File: config.mk
export PLATFORM = ihp-sg13g2
export DESIGN_NAME = seq_match_counter
export DESIGN_NICKNAME = d
export VERILOG_FILES = /design/src/rtl/seq_match_counter_pkg.sv /design/src/rtl/seq_match_counter_match_counter.sv /design/src/rtl/seq_match_counter.sv
export SDC_FILE = /design/constraint.sdc
export NUM_CORES = 1
export LEC_CHECK = 0
export BUFFER_PORTS_ARGS = -buffer_cell sg13g2_buf_4
export CAP_MARGIN = 20
export CORE_UTILIZATION = 35
export DETAILED_ROUTE_END_ITERATION = 12
export GPL_ROUTABILITY_DRIVEN = 0
export PLACE_DENSITY = 0.58
export SKIP_LAST_GASP = 1
export SLEW_MARGIN = 20
export SYNTH_ARGS = -nofsm -noshare
export SYNTH_HDL_FRONTEND = slang
export SYNTH_HIERARCHICAL = 1
export SYNTH_SLANG_ARGS = --single-unit
File: constraint.sdc
create_clock -name clk -period 3.4 [get_ports clk]
set_clock_uncertainty 0.1 [all_clocks]
set_input_delay 0.51 -clock clk [delete_from_list [all_inputs] [get_ports clk]]
set_output_delay 0.51 -clock clk [all_outputs]
set_load 0.05 [all_outputs]
File: src/rtl/seq_match_counter_pkg.sv
// Shared constants and elaboration helpers for the serial pattern detector.
package seq_match_pkg;

  localparam bit MODE_MOORE = 1'b0;
  localparam bit MODE_MEALY = 1'b1;

  // Width able to hold the values 0..pat_w inclusive.
  function automatic int fill_width(input int pat_w);
    return $clog2(pat_w + 1);
  endfunction

endpackage

File: src/rtl/seq_match_counter_match_counter.sv
// Match event counter with selectable wrap or saturate behaviour and a count-only clear.
module match_counter import seq_match_pkg::*; #(
  parameter int CNT_W    = 8,
  parameter bit SATURATE = 1'b0
) (
  input  logic             clk,
  input  logic             rst_n,
  input  logic             clr,
  input  logic             inc,
  output logic [CNT_W-1:0] cnt
);

  localparam logic [CNT_W-1:0] CNT_ZERO = {CNT_W{1'b0}};
  localparam logic [CNT_W-1:0] CNT_MAX  = {CNT_W{1'b1}};
  localparam logic [CNT_W-1:0] CNT_ONE  = CNT_W'(1'b1);

  logic [CNT_W-1:0] cnt_r;
  logic [CNT_W-1:0] cnt_nxt_s;

  // Next count: clear beats a simultaneous increment, so that event is dropped.
  always_comb begin
    cnt_nxt_s = cnt_r;
    if (clr) begin
      cnt_nxt_s = CNT_ZERO;
    end else if (inc) begin
      if (SATURATE && (cnt_r == CNT_MAX)) begin
        cnt_nxt_s = cnt_r;
      end else begin
        cnt_nxt_s = cnt_r + CNT_ONE;
      end
    end else begin
      cnt_nxt_s = cnt_r;
    end
  end

  // Count register with synchronous active-low reset.
  always_ff @(posedge clk) begin
    if (!rst_n) begin
      cnt_r <= CNT_ZERO;
    end else begin
      cnt_r <= cnt_nxt_s;
    end
  end

  assign cnt = cnt_r;

endmodule

File: src/rtl/seq_match_counter.sv
// Serial pattern detector: shifts one bit per enable strobe, flags PATTERN completion
// (registered or combinational) and counts matches.
module seq_match_counter import seq_match_pkg::*; #(
  parameter int               PAT_W    = 4,
  parameter logic [PAT_W-1:0] PATTERN  = 4'b1011,
  parameter bit               MEALY    = MODE_MOORE,
  parameter bit               OVERLAP  = 1'b1,
  parameter int               CNT_W    = 8,
  parameter bit               SATURATE = 1'b0
) (
  input  logic             clk,
  input  logic             rst_n,
  input  logic             en,
  input  logic             in,
  input  logic             clr,
  output logic             match,
  output logic [CNT_W-1:0] count,
  output logic [PAT_W-1:0] hist
);

  localparam int               FILL_W    = fill_width(PAT_W);
  localparam logic [FILL_W-1:0] FILL_ZERO = {FILL_W{1'b0}};
  localparam logic [FILL_W-1:0] FILL_ONE  = FILL_W'(1'b1);
  localparam logic [FILL_W-1:0] FILL_FULL = FILL_W'(PAT_W);
  localparam logic [FILL_W-1:0] FILL_ARM  = FILL_W'(PAT_W - 1);

  logic [PAT_W-1:0]  hist_r;
  logic [PAT_W-1:0]  hist_nxt_s;
  logic [PAT_W-1:0]  nxt_s;
  logic [FILL_W-1:0] fill_r;
  logic [FILL_W-1:0] fill_nxt_s;
  logic              match_r;
  logic              match_nxt_s;
  logic              in_s;
  logic              hit_s;

  // Candidate window and completion detect; the data bit is masked while idle
  // so an undriven input cannot leak into the compare.
  always_comb begin
    if (en) begin
      in_s = in;
    end else begin
      in_s = 1'b0;
    end
    nxt_s = {hist_r[PAT_W-2:0], in_s};
    hit_s = en & (nxt_s == PATTERN) & (fill_r >= FILL_ARM);
  end

  // Next-state for history, fill level and registered match; all hold while idle.
  always_comb begin
    hist_nxt_s  = hist_r;
    fill_nxt_s  = fill_r;
    match_nxt_s = match_r;
    if (en) begin
      hist_nxt_s  = nxt_s;
      match_nxt_s = hit_s;
      // Without overlap a match consumes its bits, so the window must refill.
      if (hit_s && !OVERLAP) begin
        fill_nxt_s = FILL_ZERO;
      end else if (fill_r == FILL_FULL) begin
        fill_nxt_s = fill_r;
      end else begin
        fill_nxt_s = fill_r + FILL_ONE;
      end
    end else begin
      hist_nxt_s  = hist_r;
      fill_nxt_s  = fill_r;
      match_nxt_s = match_r;
    end
  end

  // State registers with synchronous active-low reset.
  always_ff @(posedge clk) begin
    if (!rst_n) begin
      hist_r  <= {PAT_W{1'b0}};
      fill_r  <= FILL_ZERO;
      match_r <= 1'b0;
    end else begin
      hist_r  <= hist_nxt_s;
      fill_r  <= fill_nxt_s;
      match_r <= match_nxt_s;
    end
  end

  match_counter #(
    .CNT_W    (CNT_W),
    .SATURATE (SATURATE)
  ) u_match_counter (
    .clk   (clk),
    .rst_n (rst_n),
    .clr   (clr),
    .inc   (hit_s),
    .cnt   (count)
  );

  assign match = (MEALY == MODE_MEALY) ? hit_s : match_r;
  assign hist  = hist_r;

endmodule

# == Word level (Yosys, flattened, before mapping) ==
# Index checks and enable logic that the tools add are counted.
# totals
reg_bits,16
output_inout_bits,13
word_cells,16
input_bits,5
# op_classes
n_eq_ne,2
n_reduce_logical,2
n_bitwise,4
magnitude_cmp,1
mux,1
n_addsub,2
# ops
cell,n
$add A8 B1 Y8 const B,1
$eq A4 B4 Y1 const B,1
$add A3 B1 Y3 const B,1
$eq A3 B3 Y1 const B,1
$ge A3 B2 Y1 const B,1
$and A1 B1 Y1,2
$not A1 Y1,2
$reduce_and A2 Y1,1
$reduce_or A2 Y1,1
$mux W1,1

# == Depth between registers and ports, before layout ==
# Gate-level depths: netlist of run 1.
# depth
word_depth,4
depth_mapped,6

# == By module ==
# The synthesis of run 1 kept the hierarchy.
# modules_own_cells
module,area_per_inst_um2,n_inst,cells_per_inst,seq_area_each_um2
seq_match_counter,733.0,1,36,391.9
match_counter,720.3,1,39,391.9

# == Worst setup path after synthesis of run 1 ==
# OpenSTA, ideal clock, no wires.
# synth_path
path_kind,input to register
startpoint,input en
endpoint,"register u_match_counter.cnt_r[5], in the netlist u_match_counter/cnt[5]"
arrival_time_ns,1.296
path_buffers,1
slack_ns,1.886
required_ns,3.182
cell_stages,6
path_cell_list,buf_16 > nand4_1 > nor2_1 > and4_2 > nand3_1 > mux2_1
# synth_via
elab_chain_cells,4
# synth_rtl
item,line_no,rtl
"start, declared",seq_match_counter.sv:13,"input logic en,"
$mux W1,seq_match_counter.sv:40,if (en) begin
$eq A4 B4 Y1,seq_match_counter.sv:46,hit_s = en & (nxt_s == PATTERN) & (fill_r >= FILL_ARM);
$and A1 B1 Y1 * (2 in series),seq_match_counter.sv:46,
via hit_s,seq_match_counter.sv:35,logic hit_s;
"end signal, assigned",seq_match_counter_match_counter.sv:41,cnt_r <= cnt_nxt_s;
"end, declared",seq_match_counter_match_counter.sv:17,logic [CNT_W-1:0] cnt_r;
# Mark *: on every way through the listed nets, which the timed path passes. The rest lies on a longest branch.
# A chain may end at the register's enable or synchronous reset.

# == Final worst setup path of run 1 ==
# layout_path
startpoint,input in
endpoint,"register u_match_counter.cnt_r[5], in the netlist u_match_counter/cnt[5]"
# layout_via
elab_chain_cells,4
# layout_rtl
item,line_no,rtl
"start, declared",seq_match_counter.sv:14,"input logic in,"
$mux W1,seq_match_counter.sv:40,
$eq A4 B4 Y1,seq_match_counter.sv:46,
$and A1 B1 Y1 (2 in series),seq_match_counter.sv:46,
via hit_s,seq_match_counter.sv:35,
# The timed path passes the listed nets, and every way through them passes these cells.

==> results of run 1 <==
## layer usage
metal | GRT usage [%] | wire length [um] | vias up
Metal4 | 0 | 27 | 0
Metal5 | 0 | 0 | -
Metal1 | - | - | 317
Metal2 | 9.25 | 1210 | 225
Metal3 | 5.42 | 939 | 4
## cells by family (layout without fill, tap and decap cells)
family,Yosys count,count (layout),share of synthesized area [%]
compound gates,3,3,1.87
xor+xnor,6,6,5.99
buf+inv,1,24,3.12
flops,16,16,53.9
mux,8,8,9.99
other cells,2,16,0.999
simple gates,39,39,24.1
## how the worst max path moves through the flow
stage                        from                     end  cells past startpoint
after floorplan                en  u_match_counter/cnt[5]                      6
after global placement         in  u_match_counter/cnt[5]                      6
after detailed placement       in  u_match_counter/cnt[5]                      6
after CTS                      in  u_match_counter/cnt[5]                      6
after global routing      hist[2]  u_match_counter/cnt[7]                      6
final                          in  u_match_counter/cnt[5]                      6
## state kept, by name (all words and copies together), names as in the netlist
register,count
hist,4
fill_r,3
u_match_counter/cnt,8
match,1
## layout by cell type, fill, tap and decap left out, drive strengths merged, types with 2 or more instances in the layout
cell type	n
nor2	9
nand2b	4
xor2	2
mux2	8
nand3	4
o21ai	2
and2	11
xnor2	4
tiehi	16
nand2	4
dfrbpq	16
buf	24
nor2b	3
## report_power, final
| part | internal, W | switching (W) |
|---|---|---|
| Combinational | 0.00000902 | 0.00000980 |
| Clock | 0.0000290 | 0.0000397 |
| Sequential | 0.000257 | 0.00000200 |
## worst max-delay path, stage by stage
cell,delay [ns]
buf_4,0.07
nand4_1,0.15
nor2_1,0.18
and4_2,0.25
nand3_1,0.11
mux2_1,0.15
## stage by stage
step	util [%]	power, W	hold slack [ns]	cell area, um^2	std cells
final	47.0	0.000347	0.221	1820	112
after global routing	47.0	0.000359	0.259	1820	112
after CTS	47.0	0.000349	0.226	1820	112
after detailed placement	45.9	0.000282	0.209	1770	107
after global placement	45.9	0.000281	0.197	1770	107
after floorplan	-	0.000277	0.238	1550	89
## area by class of cell
cell class / count / share of cell area, %
multi-input cells: 56 / 33.6
clock buffers: 5 / 2.50
repair buffers: 19 / 14.4
flip-flops and latches: 16 / 43.2
tie cells: 16 / 6.39
==> results.md, run 1 <==
* Reg clk slew, reported paths at approximately 0.05 ns
* RSZ-0062 raised after global routing: no
* DIE HEIGHT at 99.4 um
* Clk root buf: buf_2
* Synth Cell Area at 1450 um^2
* R2R depth at 6
* Initial core utilization at 37.6%
* CTS Buf Count at 5
* Max-Cap Viols at 0
* Startpoint Class: input pin
* Final setup viols at 0
* Worst vdd ir at between 1000 and 1500 uV
* Critical path required time at 3.36 ns
* TritonRoute pass-1 iters at 4
* Area contributors post-synth: dfrbpq_1 (54%), mux2_1 (10%), and2_1 (6.9%)
* Warnings from Yosys at 4
* Most common cell in the netlist: dfrbpq_1
* Setup Crit Path Kind: input pin to flop
* Via count at 546
* Fill count at 237
* Global-route wire length before repair at 3540 um
* Final Routed Wirelength at around 2200 um
* FF+latch count, synth at 16
* H-tree depth at 2
* Layout net count at 119
* Slew HR at 91.2%
* Unique masters post-synth at 19
* GRT Resource Usage Total at 3.55%
* Slew Viols, Final at 0
* Hold path start: match
* Layout area overhead at 25.0%
* N_taps at 0
* Tcrit/Tclk final at 42.4%
* Syn Area/Cell at 19.4 um^2
* Dpl ws at around 1.8 ns
* Die width at 99.4 um
* Setup TNS at 0 ns
* Share of layout cells above drive strength 1 at 21.4%
* WHS Endpoint: match
* Initial antenna violation count at 0
* Port buffer count at 17
* CTS tree: built
* Post-synth top area cell: dfrbpq_1
* Area of the multi-input gates at 610 um^2
* Core box area at 3860 um^2
* DRC Markers at 0
* Post-CTS setup repair buffer count at 0
* Final Critical Period at 1.44 ns
* DR iter-0 viols at 13
* Crit path DAT at 1.41 ns
* Clock Path Buffers at 2
* Reg2reg setup slack at 1.99 ns
* Status: completed
* Grt ovf at 0
* Final worst setup slack at 1.96 ns
* # rows at 16
* Max-fanout violation count at 0
* Commonest cells in the netlist: dfrbpq_1 (16), and2_1 (11), nor2_1 (9), mux2_1 (8)
* Final hold vios at 0
* Clock sink count at 16
* Wire length per cell at 19.5 um
* Hold depth at 2
* Least-Margin Pin Slew at 0.220 ns
* Post-cts sizing count at 0
* Antenna viol nets, final at 0
* Vias in the first global route at 601
* Post-DP HPWL at 1750 um
* Worst Path Max Fanout at 5
* Hold buffer count at CTS at 0
* HP Class: flop to flop
* Post-DR vias/cell at 4.88
* R2r startpoint: hist[2]
* PwrDens at between 150 and 200 nW/um^2
* R2R Path End: u_match_counter/cnt[5]
* Seq/Total Area, Yosys at 53.9%
* DIE AREA at 9890 um^2
* Setup crit end kind: flop
* Pleak at 136 nW
* Mapped Cells at 75
* Worst-skew pair later-pin latency at approximately 0.18 ns
* Ant. Diodes at 0
* Pin count of the biggest net entering global routing at 9
* Max Clock Freq at 0.693 GHz
* Area share of the largest cell type after synthesis at 53.9%
* Reg area at about 780 um^2
* Top FF cell, synth: dfrbpq_1
* # IOs at 18
Power figures use the tool's default switching activity.
==> run 2, diff against run 1 <==
- PLACE_DENSITY: 0.58 -> 0.6
- clock period: 3.4 -> 1.15 ns (I/O delays scaled with it)
==> results.md, run 2 (synthesis gave the netlist of run 1 again) <==
* Largest register FFs at 8
* H-tree depth at 2
* Global-route wire length before repair at approximately 3900 um
* Core box area at 3860 um^2
* Clk root buf: buf_2
* CTS Buf Count at 5
* Max Clock Freq at 0.853 GHz
* GR Util Metal2 at 11.0%
* # rows at 16
* Max-Cap Viols at 0
* Violated checks: negative setup slack
* Most common cell after layout, fill and taps aside: buf_4
* Pin count of the biggest net entering global routing at 9
* Grt ovf at 0
* RSZ-0062 raised after global routing: yes
* TritonRoute pass-1 iters at 2
* Post-DP HPWL at 1880 um
* Wire length per cell at a little under 20 um
* Final Routed Wirelength at 2370 um
* Commonest non-fill, non-tap cells in the layout: buf_4 (17), tiehi (16), dfrbpq_1 (15)
* Die width at 99.4 um
* Worst Path Max Fanout at 5
* Busiest grt layer: Metal2
* Fill count at 243
* Area of the multi-input gates at between 600 and 700 um^2
* Layout net count at around 130
* Crit path DAT at 1.15 ns
* Clock Path Buffers at 2
* Final core utilization at 49.1%
* Status: complete, but fails checks
* Reg area at 786 um^2
* Initial antenna violation count at 0
* Total power at around 0.0011 W
* Placed insts at around 110
* Via count at between 500 and 600
* Least-Margin Pin Slew at ~0.23 ns
* Worst-skew pair later-pin latency at around 0.19 ns
* Pleak at about 130 nW
* Setup crit end kind: flop
* Metal3 Use GR at 5.65%
* Share of layout cells above drive strength 1 at 21.3%
* Critical path required time at 1.13 ns
* Dpl ws at -0.0434 ns
* Final setup viols at 2
* Initial core utilization at 37.6%
* Fin Hold WS at approximately 0.055 ns
* DR iter-0 viols at 8
* # IOs at 18
* Max-fanout violation count at 0
* PwrDens at 567 nW/um^2
* CTS tree: built
* DIE AREA at 9890 um^2
* Final std cells w/o fill at between 100 and 150
* DIE HEIGHT at 99.4 um
* Ant. Diodes at 0
* Antenna viol nets, final at 0
* CP peak stage delay at roughly 0.20 ns
* Setup Crit Path Kind: flop to flop
* Hold buffer count at CTS at 0
* Layout area overhead at 30.3%
* Final worst setup slack at -0.0218 ns
* Reg clk slew, reported paths at 0.06 ns
* Clock sink count at 16
* Metal4 GRT Util at 0%
* N_taps at 0
* Worst vdd ir at 3240 uV
* Critical Path, Cell by Cell: nor2b_2, nand4_1, nor2_2, and4_2, nand3_1, mux2_1
* Post-DR vias/cell at 4.47
* Slew Viols, Final at 0
* DRC Markers at 0
* Vias in the first global route at 636
* Port buffer count at 17
* Reg2reg setup slack at -0.02 ns
* Slew HR at 91.0%
* Startpoint Class: flop
* GRT Resource Usage Total at 4.00%
* Tcrit/Tclk final at 102%
* Final hold vios at 0
* Crit-path slowest cell: and4_2
* Final Critical Period at 1.17 ns
* HP Class: input pin to flop
==> run 2: cell types whose count changed in the layout (fill, tap and decap cells not counted), sizes merged <==
| cell | delta |
|---|---|
| buf | +10 |
==> run 2: layout make-up <==
cell class / count / area share, %
flip-flops and latches: 16 / 41.5
multi-input cells: 56 / 32.4
repair buffers: 26 / 16.5
tie cells: 16 / 6.13
clock buffers: 8 / 3.54
==> run 2: worst paths after layout <==
check                from                endpoint  cells past startpoint
hold / removal      rst_n               fill_r[0]                      2
hold reg to reg     match                   match                      2
setup / recovery  hist[2]  u_match_counter/cnt[7]                      6
setup reg to reg  hist[2]  u_match_counter/cnt[7]                      6
==> run 2: metrics by stage <==
stage,instance area [um^2],TNS (ns)
after detailed placement,1830,-0.0888
after global placement,1830,-0.00528
after CTS,1900,-0.0948
after floorplan,1560,-0.610
after global routing,1890,-0.689
final,1890,-0.0403
==> run 2: routing by layer <==
| metal | vias up | routed length (um) |
|---|---|---|
| Metal4 | 0 | 0 |
| Metal3 | 0 | 864 |
| Metal2 | 210 | 1510 |
| Metal5 | - | 0 |
| Metal1 | 335 | - |
==> run 2: power breakdown <==
| group | internal (W) | switching [W] |
|---|---|---|
| Sequential | 0.000759 | 0.00000458 |
| Combinational | 0.0000283 | 0.0000321 |
| Clock | 0.000115 | 0.000133 |
==> run 2: repair_timing <==
item	in CTS	in global routing
setup buffers	1	0
gates resized for setup	0	0
endpoints found under the setup margin	4	7
pin swaps	3	1
==> run 2: critical path: cells and delay by family (launching register included) <==
kind / cells / cell delay, ns
AND/OR/NAND/NOR: 5 / 0.62
multiplexers: 1 / 0.15
flip-flops: 1 / 0.19
==> run 3, diff against run 2 <==
- REMOVE_ABC_BUFFERS: unset -> 1
==> results.md, run 3 (synthesis gave the netlist of run 1 again) <==
* Violated checks: negative setup slack
* Slew Viols, Final at 0
* CP peak stage delay at 0.21 ns
* Status: complete, but fails checks
* Via count at between 600 and 700
* Cell Area, Placed at about 1800 um^2
* Worst Path Max Fanout at 5
* Ant. Diodes at 0
* Core box area at between 3000 and 4000 um^2
* Layout area overhead at 30.1%
* Largest register FFs at 8
* Grt ovf at 0
* Hold path start: rst_n
* Clk root buf: buf_2
* Most common cell after layout, fill and taps aside: buf_4
* Post-DR vias/cell at between 5 and 6
* # rows at 16
* Share of layout cells above drive strength 1 at 22.3%
* DIE HEIGHT at 99.4 um
* Clock Path Buffers at 2
* R2r startpoint: hist[2]
* Max-fanout violation count at 0
* CTS tree: built
* Final Routed Wirelength at 2250 um
* Least-Margin Pin Slew at around 0.22 ns
* Worst vdd ir at 6390 uV
* Die width at approximately 99 um
* Setup crit end kind: flop
* Wire length per cell at approximately 19 um
* # IOs at 18
* Metal2 WL at 1140 um
* N_taps at 0
* Pin count of the biggest net entering global routing at 9
* Pleak at 133 nW
* CP Launch Point: hist[2]
* Global-route wire length before repair at 3590 um
* TritonRoute pass-1 iters at 4
* Worst-skew pair later-pin latency at 0.18 ns
* H-tree depth at 2
* Final core utilization at 49.0%
* Max-Cap Viols at 0
* Crit-path slowest cell: and4_2
* Finished Cell Area at 1890 um^2
* Setup Crit Path Kind: flop to flop
* Fill count at 227
* CTS Buf Count at 5
* Slew HR at 91.3%
* Final hold vios at 0
* DR iter-0 viols at 38
* Antenna viol nets, final at 0
* CP bufs+invs at 1
* Final worst setup slack at -0.0662 ns
* Critical path required time at 1.12 ns
* Final Critical Period at 1.22 ns
* DR WL Metal3 at roughly 1100 um
* Commonest non-fill, non-tap cells in the layout: buf_4 (17), dfrbpq_1 (16), tiehi (16)
* DRC Markers at 0
* GRT Resource Usage Total at under 10%
* Fin Hold WS at 0.0548 ns
* RSZ-0062 raised after global routing: yes
* Reg clk slew, reported paths at around 0.05 ns
* Port buffer count at 17
* Top Family by Delay on Critical Path: simple AND/OR/NAND/NOR gates
* Initial core utilization at 37.6%
* Clock sink count at 16
* Critical Path, Cell by Cell: nor2b_2, nand4_1, nor2_2, and4_2, buf_1, nand2_2, mux2_1
* Post-DP HPWL at 1730 um
* PwrDens at between 500 and 600 nW/um^2
* Layout net count at 128
* Initial antenna violation count at 0
* Tcrit/Tclk final at 106%
* HP Class: input pin to flop
* Crit path DAT at 1.19 ns
* Vias in the first global route at 621
* Max Clock Freq at 0.822 GHz
* Startpoint Class: flop
* WL Metal4 at 15 um
* Final setup viols at 5
* DIE AREA at between 9000 and 10000 um^2
## run 3: repair_timing
action	4_1_cts	5_1_grt
setup endpoints to repair	5	6
resized for setup	0	3
setup buffers	0	2
hold buffers	0	0
pin swaps	4	1
## run 3: final timing paths
| kind | end | slack (ns) | depth (start not counted) |
|---|---|---|---|
| min | fill_r[0] | 0.05 | 2 |
| max | u_match_counter/cnt[6] | -0.07 | 7 |
| max reg2reg | u_match_counter/cnt[6] | -0.07 | 7 |
| min reg2reg | match | 0.21 | 2 |
## run 3: worst register-to-register path, stage by stage (launching register included)
cell      delay, ns
dfrbpq_1       0.19
nor2b_2        0.10
nand4_1        0.15
nor2_2         0.09
and4_2         0.21
buf_1          0.10
nand2_2        0.05
mux2_1         0.13
## run 3: cell type report
class / count / area (um^2) / area share (%)
clock buffer: 5 / 45.4 / 2.40
multi-input combinational: 56 / 617 / 32.6
sequential: 16 / 784 / 41.5
tie: 16 / 116 / 6.14
timing repair buffer: 28 / 328 / 17.4
## run 3: per-layer routing
layer	global-route usage (%)	share of wire, %	vias up
Metal3	5.95	49	10
Metal1	-	-	338
Metal5	0	0	-
Metal4	0	0.67	0
Metal2	8.69	51	271
## run 3: where the power goes
part | total (W) | switching [W] | internal, W
registers | 0.000765 | 0.00000456 | 0.000760
clock network | 0.000205 | 0.000119 | 0.0000858
logic | 0.0000596 | 0.0000312 | 0.0000284
## run 3: per-stage QoR
| step | worst slack [ns] | std cells | total power (W) | TNS, ns |
|---|---|---|---|---|
| CTS | -0.0481 | 119 | 0.00104 | -0.146 |
| detailed placement | -0.0530 | 114 | 0.000835 | -0.111 |
| floorplan | -0.313 | 88 | 0.000809 | -1.55 |
| finish | -0.0662 | 121 | 0.00103 | -0.151 |
| global placement | -0.00326 | 114 | 0.000834 | -0.00453 |
| global route | -0.133 | 121 | 0.00107 | -0.616 |
